### config.mk
export PLATFORM = ihp-sg13g2
export DESIGN_NAME = neuron_mac_seq_flat
export DESIGN_NICKNAME = d
export VERILOG_FILES = /design/src/rtl/neuron_mac_seq_if.sv /design/src/rtl/neuron_mac_seq.sv /design/src/flat_wrapper.sv
export SDC_FILE = /design/constraint.sdc
export NUM_CORES = 1
export LEC_CHECK = 0
export BUFFER_PORTS_ARGS = -buffer_cell sg13g2_buf_2
export CAP_MARGIN = 20
export CORE_ASPECT_RATIO = 0.8
export CORE_MARGIN = 25
export CORE_UTILIZATION = 44
export DETAILED_ROUTE_END_ITERATION = 10
export GPL_ROUTABILITY_DRIVEN = 0
export PLACE_DENSITY_LB_ADDON = 0.3
export SYNTH_ARGS = -nofsm -noshare
export SYNTH_HDL_FRONTEND = slang
export SYNTH_SLANG_ARGS = --single-unit
### constraint.sdc
create_clock -name clk -period 4.95 [get_ports clk]
set_input_delay 0.495 -clock clk [delete_from_list [all_inputs] [get_ports clk]]
set_output_delay 0.495 -clock clk [all_outputs]
set_load 0.01 [all_outputs]
### src/rtl/neuron_mac_seq_if.sv
// Bus bundle between the MAC neuron, its weight/feature BRAMs and the
// downstream consumer of the activation. The neuron sits on the slave side.
interface neuron_mac_seq_if #(
  parameter int ADDR_W = 5,
  parameter int DATA_W = 16
);
  logic              start;
  logic [DATA_W-1:0] bias;
  logic              busy;
  logic [ADDR_W-1:0] addr;
  logic              en;
  logic [DATA_W-1:0] w_do;
  logic [DATA_W-1:0] x_do;
  logic [DATA_W-1:0] y;
  logic              y_valid;
  logic              y_ready;

  modport slave (
    input  start, bias, w_do, x_do, y_ready,
    output busy, addr, en, y, y_valid
  );

  modport master (
    output start, bias, w_do, x_do, y_ready,
    input  busy, addr, en, y, y_valid
  );
endinterface

### src/rtl/neuron_mac_seq.sv
// Sequenced multiply-accumulate neuron: walks both BRAMs, accumulates
// weight*feature, adds bias, rounds half-up, saturates and optionally
// applies ReLU. Result is offered on a valid/ready output.
module neuron_mac_seq #(
  parameter int N_IN      = 28,
  parameter int ADDR_W    = 5,
  parameter int DATA_W    = 16,
  parameter int FRAC_BITS = 8,
  parameter int ACC_W     = 40,
  parameter bit RELU_EN   = 1'b1
) (
  input logic              clk,
  input logic              rst,
  neuron_mac_seq_if.slave  bus
);

  typedef enum logic [2:0] {IDLE, FETCH, DRAIN, FINAL, DONE} state_t;

  localparam logic [ADDR_W-1:0] LAST_ADDR = ADDR_W'(N_IN - 1);
  localparam logic signed [ACC_W-1:0] Y_MAX =
    {{(ACC_W-DATA_W+1){1'b0}}, {(DATA_W-1){1'b1}}};
  localparam logic signed [ACC_W-1:0] Y_MIN =
    {{(ACC_W-DATA_W+1){1'b1}}, {(DATA_W-1){1'b0}}};
  localparam logic signed [ACC_W-1:0] ROUND_HALF =
    {{(ACC_W-1){1'b0}}, 1'b1} << (FRAC_BITS - 1);

  state_t state, state_next;
  logic   accept, last_fetch, load_y, xfer;

  logic [ADDR_W-1:0]          addr_q;
  logic                       en_q;
  logic signed [2*DATA_W-1:0] prod_q;
  logic                       prod_valid_q;
  logic signed [ACC_W-1:0]    acc_q;
  logic signed [DATA_W-1:0]   bias_q;
  logic [DATA_W-1:0]          y_q;
  logic                       y_valid_q;

  logic signed [ACC_W-1:0] prod_ext, bias_ext, sum, shifted;
  logic [DATA_W-1:0]       y_next;

  // State register
  always_ff @(posedge clk) begin
    if (rst) state <= IDLE;
    else     state <= state_next;
  end

  // Next-state and one-cycle control strobes
  always_comb begin
    state_next = state;
    accept     = 1'b0;
    last_fetch = 1'b0;
    load_y     = 1'b0;
    xfer       = 1'b0;
    case (state)
      IDLE:  if (bus.start) begin
               accept     = 1'b1;
               state_next = FETCH;
             end
      FETCH: if (addr_q == LAST_ADDR) begin
               last_fetch = 1'b1;
               state_next = DRAIN;
             end
      // The last product is still waiting to be accumulated here
      DRAIN: state_next = FINAL;
      FINAL: begin
               load_y     = 1'b1;
               state_next = DONE;
             end
      DONE:  if (y_valid_q && bus.y_ready) begin
               xfer       = 1'b1;
               state_next = IDLE;
             end
      default: state_next = IDLE;
    endcase
  end

  // BRAM address walk; address parks at 0 whenever reads are disabled
  always_ff @(posedge clk) begin
    if (rst) begin
      addr_q <= '0;
      en_q   <= 1'b0;
    end else if (accept) begin
      addr_q <= '0;
      en_q   <= 1'b1;
    end else if (last_fetch) begin
      addr_q <= '0;
      en_q   <= 1'b0;
    end else if (en_q) begin
      addr_q <= addr_q + 1'b1;
    end
  end

  // Product stage then accumulate stage; en delayed one cycle marks valid products
  always_ff @(posedge clk) begin
    if (rst) begin
      prod_q       <= '0;
      prod_valid_q <= 1'b0;
      acc_q        <= '0;
      bias_q       <= '0;
    end else begin
      prod_valid_q <= en_q;
      if (en_q) prod_q <= $signed(bus.w_do) * $signed(bus.x_do);
      if (accept) begin
        acc_q  <= '0;
        bias_q <= $signed(bus.bias);
      end else if (prod_valid_q) begin
        acc_q <= acc_q + prod_ext;
      end
    end
  end

  // Bias, round half-up, saturate and optional ReLU
  always_comb begin
    prod_ext = {{(ACC_W-2*DATA_W){prod_q[2*DATA_W-1]}}, prod_q};
    bias_ext = {{(ACC_W-DATA_W){bias_q[DATA_W-1]}}, bias_q};
    sum      = acc_q + (bias_ext <<< FRAC_BITS) + ROUND_HALF;
    shifted  = sum >>> FRAC_BITS;
    if (shifted > Y_MAX)      y_next = Y_MAX[DATA_W-1:0];
    else if (shifted < Y_MIN) y_next = Y_MIN[DATA_W-1:0];
    else                      y_next = shifted[DATA_W-1:0];
    if (RELU_EN && shifted[ACC_W-1]) y_next = '0;
  end

  // Output register; Y holds its value after the transfer
  always_ff @(posedge clk) begin
    if (rst) begin
      y_q       <= '0;
      y_valid_q <= 1'b0;
    end else if (load_y) begin
      y_q       <= y_next;
      y_valid_q <= 1'b1;
    end else if (xfer) begin
      y_valid_q <= 1'b0;
    end
  end

  assign bus.busy    = (state != IDLE);
  assign bus.addr    = addr_q;
  assign bus.en      = en_q;
  assign bus.y       = y_q;
  assign bus.y_valid = y_valid_q;

endmodule

### src/flat_wrapper.sv
// flat-port wrapper written by rule: the top's interface ports become plain ports
module neuron_mac_seq_flat 
#(
  parameter int N_IN      = 28,
  parameter int ADDR_W    = 5,
  parameter int DATA_W    = 16,
  parameter int FRAC_BITS = 8,
  parameter int ACC_W     = 40,
  parameter bit RELU_EN   = 1'b1
)
  (clk, rst, bus_start, bus_bias, bus_w_do, bus_x_do, bus_y_ready, bus_busy, bus_addr, bus_en, bus_y, bus_y_valid);
  neuron_mac_seq_if #(.ADDR_W(ADDR_W), .DATA_W(DATA_W)) bus_i ();
  input logic clk;
  input logic rst;
  input wire logic [$bits(bus_i.start)-1:0] bus_start;
  input wire logic [$bits(bus_i.bias)-1:0] bus_bias;
  input wire logic [$bits(bus_i.w_do)-1:0] bus_w_do;
  input wire logic [$bits(bus_i.x_do)-1:0] bus_x_do;
  input wire logic [$bits(bus_i.y_ready)-1:0] bus_y_ready;
  output wire logic [$bits(bus_i.busy)-1:0] bus_busy;
  output wire logic [$bits(bus_i.addr)-1:0] bus_addr;
  output wire logic [$bits(bus_i.en)-1:0] bus_en;
  output wire logic [$bits(bus_i.y)-1:0] bus_y;
  output wire logic [$bits(bus_i.y_valid)-1:0] bus_y_valid;
  assign bus_i.start = bus_start;
  assign bus_i.bias = bus_bias;
  assign bus_i.w_do = bus_w_do;
  assign bus_i.x_do = bus_x_do;
  assign bus_i.y_ready = bus_y_ready;
  assign bus_busy = bus_i.busy;
  assign bus_addr = bus_i.addr;
  assign bus_en = bus_i.en;
  assign bus_y = bus_i.y;
  assign bus_y_valid = bus_i.y_valid;
  neuron_mac_seq #(.N_IN(N_IN), .ADDR_W(ADDR_W), .DATA_W(DATA_W), .FRAC_BITS(FRAC_BITS), .ACC_W(ACC_W), .RELU_EN(RELU_EN)) u_core (.clk(clk), .rst(rst), .bus(bus_i));
endmodule
==> metrics.md, run 1 <==
| Metric | Value |
|---|---|
| Worst Hold Path EP | `u_core.bias_q[1]` |
| Hold path depth | `2` |
| Reg2Reg Capture Point | `u_core.bus.y[5]` |
| HPWL after DPL | `66280 um` |
| Footprint of the multi-input gates | `between 0.02 and 0.03 sq mm` |
| Metal2 Routed Length | `approximately 42000 um` |
| Tot GR Track Use | `8.281%` |
| DRT iter0 DRCs | `1013` |
| Die H | `between 300 and 400 um` |
| TritonCTS Buffers | `just under 50` |
| Cts hold-fix bufs | `0` |
| Unrepaired setup endpoints after global routing | `false` |
| Pins over their fanout limit | `1` |
| DR WL Metal4 | `just under 2000 um` |
| Mean Syn Cell Area | `11.45 sq um` |
| DRT Wirelength | `80300 um` |
| Startpoint Class | `primary input` |
| Proportion of layout cells with a drive suffix above 1 | `5.014%` |
| Measured slew at the worst slew-check pin | `374.1 ps` |
| Synth top area cells | `xnor2_1, dfrbpq_1, nand2_1` |
| Ant. Diodes | `0` |
| Final antenna-violating net count | `0` |
| Initial antenna violation count | `0` |
| First-pass GRT wire length | `130400 um` |
| Pwr/cell area | `222.8 mW/mm^2` |
| Register area share after synthesis | `13.85%` |
| Clock Path Buffers | `3` |
| Setup TNS | `0 ps` |
| Failing checks | `max-fanout violations` |
| Overflow after GRT | `0` |
| Buf+Inv Stages, Crit Path | `6` |
| Clock Skew | `6.679 ps` |
| Post-synthesis cell type count | `40` |
| Crit path required time | `5110 ps` |
| DRC | `0` |
| Hold WC Path Type | `flop to flop` |
| Arrival time at the worst endpoint | `4760 ps` |
| Setup crit end kind | `flop` |
| TritonRoute pass-1 iters | `5` |
| Synth Warn # | `1` |
| Filler instances | `5789` |
| Cell Area, Synth | `0.04034 sq mm` |
| Final Hold Fails | `0` |
| Crit-path most repeated cell | `xnor2_1` |
| Starting density of the core | `around 44%` |
| Pins Over Slew Limit | `0` |
| Final Util | `46.36%` |
| Row count | `71` |
| Top delay family on crit path | `compound AO/OA/AOI/OAI gates` |
| Largest net degree at the start of global routing | `17` |
| # H-tree levels | `5` |
| Metal3 routed WL | `~36000 um` |
| CP Max Fanout | `8` |
| HP Start | `u_core.bias_q[1]` |
| Number of tapcells | `0` |
| Synth top area share | `16.88%` |
| R2R Path Start | `u_core.acc_q[8]` |
| Vias after detailed routing | `22111` |
| Slowest stage delay, CP | `240 ps` |
| Slowest CP cell | `xnor2_1` |
| CTS root buffer | `buf_16` |
| Layout area overhead | `4.237%` |
| # IOs | `76` |
| Worst-path clk slew | `about 20 ps` |
| Commonest register cell after synthesis | `dfrbpq_1` |
| Total clock sinks | `between 100 and 150` |
| DP Area | `0.03959 sq mm` |
| Min Tclk post-route | `4604 ps` |
| Final instance area | `around 0.042 sq mm` |
| Vias in the first global route | `21731` |
| Worst-Skew Late Latency | `290 ps` |
| Die width | `between 300 and 400 um` |
| Nets | `3710` |
| Register area | `around 0.0056 sq mm` |
| Power Total | `9.366 mW` |
| Maxcap violations | `0` |
| Port buffer count | `74` |
| Vias per Instance | `6.025` |
| Average wire per standard cell | `21.88 um` |
| Core Area | `0.09069 sq mm` |
| DIE AREA | `0.1246 sq mm` |
| Synth Register Bits | `~110` |
| FF-to-FF path depth | `28` |
| Synth area leader | `xnor2_1` |
| Register-to-register setup slack | `~520 ps` |
| Outcome | `finished with violations` |
| Share of the clock period used by the worst path | `93.00%` |
| Leak | `3201 nW` |
| Slew headroom | `about 85%` |
| Layout Cells excl Fill | `between 3000 and 4000` |
| Placed cells | `3590` |
| Crit path kind | `primary input to flop` |
| CTS tree | `done` |
| Cells after Synth | `3524` |
| Achievable Freq | `between 200 and 250 MHz` |
| Worst vdd ir | `approximately 14 mV` |
| # setup viols final | `0` |
## cell families (layout without fill, tap and decap cells)
| kind of cell | after synthesis | count (layout) | synth area share (%) |
|---|---|---|---|
| AOI/OAI and AO/OA | 785 | 785 | 19.74 |
| xor gates and xnor gates | 631 | 631 | 22.71 |
| buffers and inverters | 491 | 524 | 11.97 |
| DFF | 114 | 114 | 13.85 |
| muxes | 17 | 17 | 0.7648 |
| other | 2 | 115 | 0.03599 |
| and+or+nand+nor | 1484 | 1484 | 30.93 |
## repair_timing
| action | 4_1_cts | 5_1_grt |
|---|---|---|
| setup buffers | 0 | 17 |
| endpoints found under the hold margin | 0 | 0 |
| endpoints found under the setup margin | 0 | 10 |
| resized for setup | 0 | 3 |
## worst register-to-register path, delay by kind of cell, from the launching register on
family	cells	stage delay [ps]
simple gates	12	1570
compound gates	13	1930
flops	1	280
buf+inv	3	520
## final cells by class
cell class	count	share of cell area, %
clock buffers	49	5.286
clock inverters	14	0.1812
inverters	104	1.346
multi-input cells	2917	71.16
flip-flops and latches	114	13.28
tie cells	115	1.985
repair buffers	357	6.758
## how the worst max path moves through the flow
stage                           start           endpoint  slack (ps)  depth (start not counted)
after CTS                 bus_x_do[5]  u_core.prod_q[31]         340                         30
after global routing      bus_w_do[3]  u_core.prod_q[31]           2                         28
final                     bus_w_do[6]  u_core.prod_q[31]         350                         30
after global placement    bus_w_do[7]  u_core.prod_q[31]         110                         30
after detailed placement  bus_x_do[5]  u_core.prod_q[31]          50                         30
after floorplan           bus_w_do[7]  u_core.prod_q[31]         750                         30
## where the power goes
group | switching (mW) | internal [mW]
Sequential | 0.0606 | 1.37
Combinational | 3.51 | 2.53
Clock | 0.464 | 1.44
## metal layers
metal   part of all wire [%]  GRT usage [%]
Metal3                    45          13.78
Metal4                   2.4        0.02357
Metal2                    53          19.87
Metal5                     0              0
## state kept, by name, indices dropped and copies added (netlist names)
signal / cells
u_core.acc_q: 40
u_core.bias_q: 16
u_core.bus.addr: 5
u_core.bus.en: 1
u_core.bus.y: 15
u_core.bus.y_valid: 1
u_core.prod_q: 32
u_core.prod_valid_q: 1
u_core.state: 3
## cells in the final DEF (no fill, tap or decap), types with 18 or more instances in the layout
cell type	instances
a21o_1	87
a21oi_1	232
a221oi_1	59
a22oi_1	94
and2_1	98
and3_1	27
buf_1	249
buf_16	49
buf_2	103
dfrbpq_1	114
inv_1	118
nand2_1	550
nand2b_1	61
nand3_1	86
nand3b_1	18
nand4_1	72
nor2_1	303
nor2b_1	57
nor3_1	64
o21ai_1	306
or2_1	77
or3_1	23
tiehi	114
xnor2_1	469
xor2_1	162
## cells in the mapped netlist, types with 41 or more instances
cell / n
nand3_1: 86
nor2b_1: 57
or2_1: 77
nand4_1: 72
and2_1: 98
buf_1: 247
xnor2_1: 469
buf_2: 56
a22oi_1: 94
nand2_1: 550
xor2_1: 162
nand2b_1: 61
a221oi_1: 59
inv_1: 104
nor2_1: 303
nor3_1: 64
dfrbpq_1: 114
o21ai_1: 306
buf_8: 41
a21oi_1: 232
a21o_1: 87
## per-stage QoR
step                      setup slack, ps  hold WS (ps)
after floorplan                     754.5         286.4
after global placement              110.3         305.8
after detailed placement            50.10         305.1
after CTS                           343.8         311.4
after global routing                1.846         326.5
final                               346.5         306.6
Power figures use the tool's default switching activity.
==> run 2: changes to the inputs <==
RECOVER_POWER = 50   (was unset)
TNS_END_PERCENT = 20   (was unset)
==> metrics.md, run 2 (synthesis results as in run 1) <==
| Metric | Value |
|---|---|
| R2R Path Start | `u_core.acc_q[8]` |
| # IOs | `76` |
| Switching share of total power | `~43%` |
| Final Util | `46.24%` |
| Achievable Freq | `215.9 MHz` |
| Pwr/cell area | `roughly 220 mW/mm^2` |
| DIE AREA | `0.1246 sq mm` |
| Die width | `slightly below 400 um` |
| Tot GR Track Use | `8.281%` |
| CP Max Fanout | `8` |
| CTS root buffer | `buf_16` |
| Worst-path clk slew | `20 ps` |
| Vias after detailed routing | `22113` |
| Layout area overhead | `3.967%` |
| DR WL Metal4 | `1914 um` |
| Post-place setup slack | `between 50 and 60 ps` |
| Sw power | `4.028 mW` |
| Overflow after GRT | `0` |
| DRC | `0` |
| Arrival time at the worst endpoint | `approximately 4800 ps` |
| Final Hold Fails | `0` |
| Total clock sinks | `114` |
| Setup crit end kind | `flop` |
| Proportion of layout cells with a drive suffix above 1 | `under 10%` |
| FF-to-FF path depth | `28` |
| # H-tree levels | `5` |
| Vias per Instance | `6.037` |
| Hold path depth | `2` |
| Largest net degree at the start of global routing | `17` |
| Commonest non-fill, non-tap cell in the layout | `nand2_1` |
| Crit path kind | `primary input to flop` |
| Starting density of the core | `about 44%` |
| Reg with most FFs | `u_core.acc_q` |
| Measured slew at the worst slew-check pin | `374.8 ps` |
| Vias in the first global route | `21731` |
| Initial antenna violation count | `0` |
| Reg2Reg Capture Point | `u_core.bus.y[5]` |
| Unrepaired setup endpoints after global routing | `true` |
| Worst Hold Path EP | `u_core.bias_q[1]` |
| Pins Over Slew Limit | `0` |
| # setup viols final | `0` |
| Share of the clock period used by the worst path | `93.56%` |
| First-pass GRT wire length | `130400 um` |
| Most frequent cells in the layout | `nand2_1, xnor2_1, o21ai_1` |
| Die H | `about 320 um` |
| Int Pwr | `5.314 mW` |
| Maxcap violations | `0` |
| Leak | `about 3200 nW` |
| TritonCTS Buffers | `49` |
| Nets | `3703` |
| Failing checks | `max-fanout violations` |
| Number of tapcells | `0` |
| Crit path required time | `5110 ps` |
| Logic pwr share | `between 60 and 70%` |
| HP Start | `u_core.bias_q[1]` |
| CTS tree | `done` |
| Clock Skew | `6.889 ps` |
| Startpoint Class | `primary input` |
| Worst-Skew Late Latency | `approximately 280 ps` |
| TritonRoute pass-1 iters | `5` |
| Cts hold-fix bufs | `0` |
| Clk network pwr share | `20.4%` |
| DRT Wirelength | `80180 um` |
| Metal2 Routed Length | `42350 um` |
| Pins over their fanout limit | `1` |
| Row count | `71` |
| Final worst setup slack | `318.8 ps` |
| Register-to-register setup slack | `roughly 510 ps` |
| Port buffer count | `74` |
| Sequential Power Share | `15.3%` |
| DRT iter0 DRCs | `1052` |
| Hold WC Path Type | `flop to flop` |
| HPWL after DPL | `66280 um` |
| CP startpoint | `bus_w_do[7]` |
| Outcome | `finished with violations` |
| Worst vdd ir | `14.40 mV` |
| Min Tclk post-route | `4631 ps` |
| Final antenna-violating net count | `0` |
| Ant. Diodes | `0` |
| Biggest regs | `u_core.acc_q x40, u_core.prod_q x32, u_core.bias_q x16` |
| Max reg flops | `40` |
| Average wire per standard cell | `21.89 um` |
| Metal3 routed WL | `around 36000 um` |
| Core Area | `0.09069 sq mm` |
| Slew headroom | `85.05%` |
| Clock Path Buffers | `3` |
run 2: cell types whose count changed in the layout (fill, tap and decap cells not counted), sizes merged:
cell | previous run | this run
buf | 406 | 399
run 2: power by group through the flow:
stage	Combinational (mW)	Clock (mW)	Sequential (mW)
global route	6.71	1.97	1.44
CTS	6.00	1.92	1.43
detailed placement	5.96	0	1.44
floorplan	5.14	0	1.39
global placement	5.89	0	1.44
finish	6.01	1.90	1.43
run 2: per-stage QoR:
step                      hold slack [ps]  area (sq um)  std cells  setup TNS (ps)  total power [mW]
after detailed placement            305.1         39590       3590               0             7.400
after CTS                           311.4         41890       3653               0             9.345
final                               306.6         41940       3663               0             9.344
after floorplan                     286.4         41160       3637               0             6.529
after global routing                326.5         41940       3663          -29.29             10.12
after global placement              305.8         39590       3590               0             7.329
run 2: worst max-delay path, cell delays in order:
cell and delay [ps]:
buf_2 110, buf_1 190, buf_2 160, buf_1 200, nand2_1 140, o21ai_1 250, xnor2_1 150, xnor2_1 120
o21ai_1 140, nand3_1 240, nand2_1 90, xor2_1 200, xnor2_1 140, xnor2_1 170, xor2_1 190, nand2_2 90
and2_1 90, a221oi_1 280, a21oi_2 170, a221oi_1 260, o21ai_1 160, a21oi_1 130, a221oi_1 80, nor2_2 150
a221oi_1 80, or3_1 160, a21o_1 120, a21oi_2 50
run 2: routing by layer:
metal,GRT usage [%],vias to the layer above,share of wire [%]
Metal1,-,11847,-
Metal2,19.87,9930,53
Metal3,13.78,334,45
Metal4,0.02357,2,2.4
Metal5,0,-,0.034
run 2: how the worst max path moves through the flow:
stage,to,cells past startpoint
floorplan,u_core.prod_q[31],30
global placement,u_core.prod_q[31],30
detailed placement,u_core.prod_q[31],30
CTS,u_core.prod_q[31],30
global route,u_core.prod_q[31],30
finish,u_core.prod_q[31],28
run 2: area by class of cell:
cell class | instances | area [sq um]
fill | 5807 | 48750
multi-input combinational | 2917 | 29920
sequential | 114 | 5585
timing repair buffer | 350 | 2732
clock buffer | 49 | 2223
tie | 115 | 834.6
inverter | 104 | 566.1
clock inverter | 14 | 76.20
run 2: what timing repair did:
action,in CTS,in global routing
gates resized for setup,0,2
setup buffers,0,10
endpoints found under the setup margin,0,10
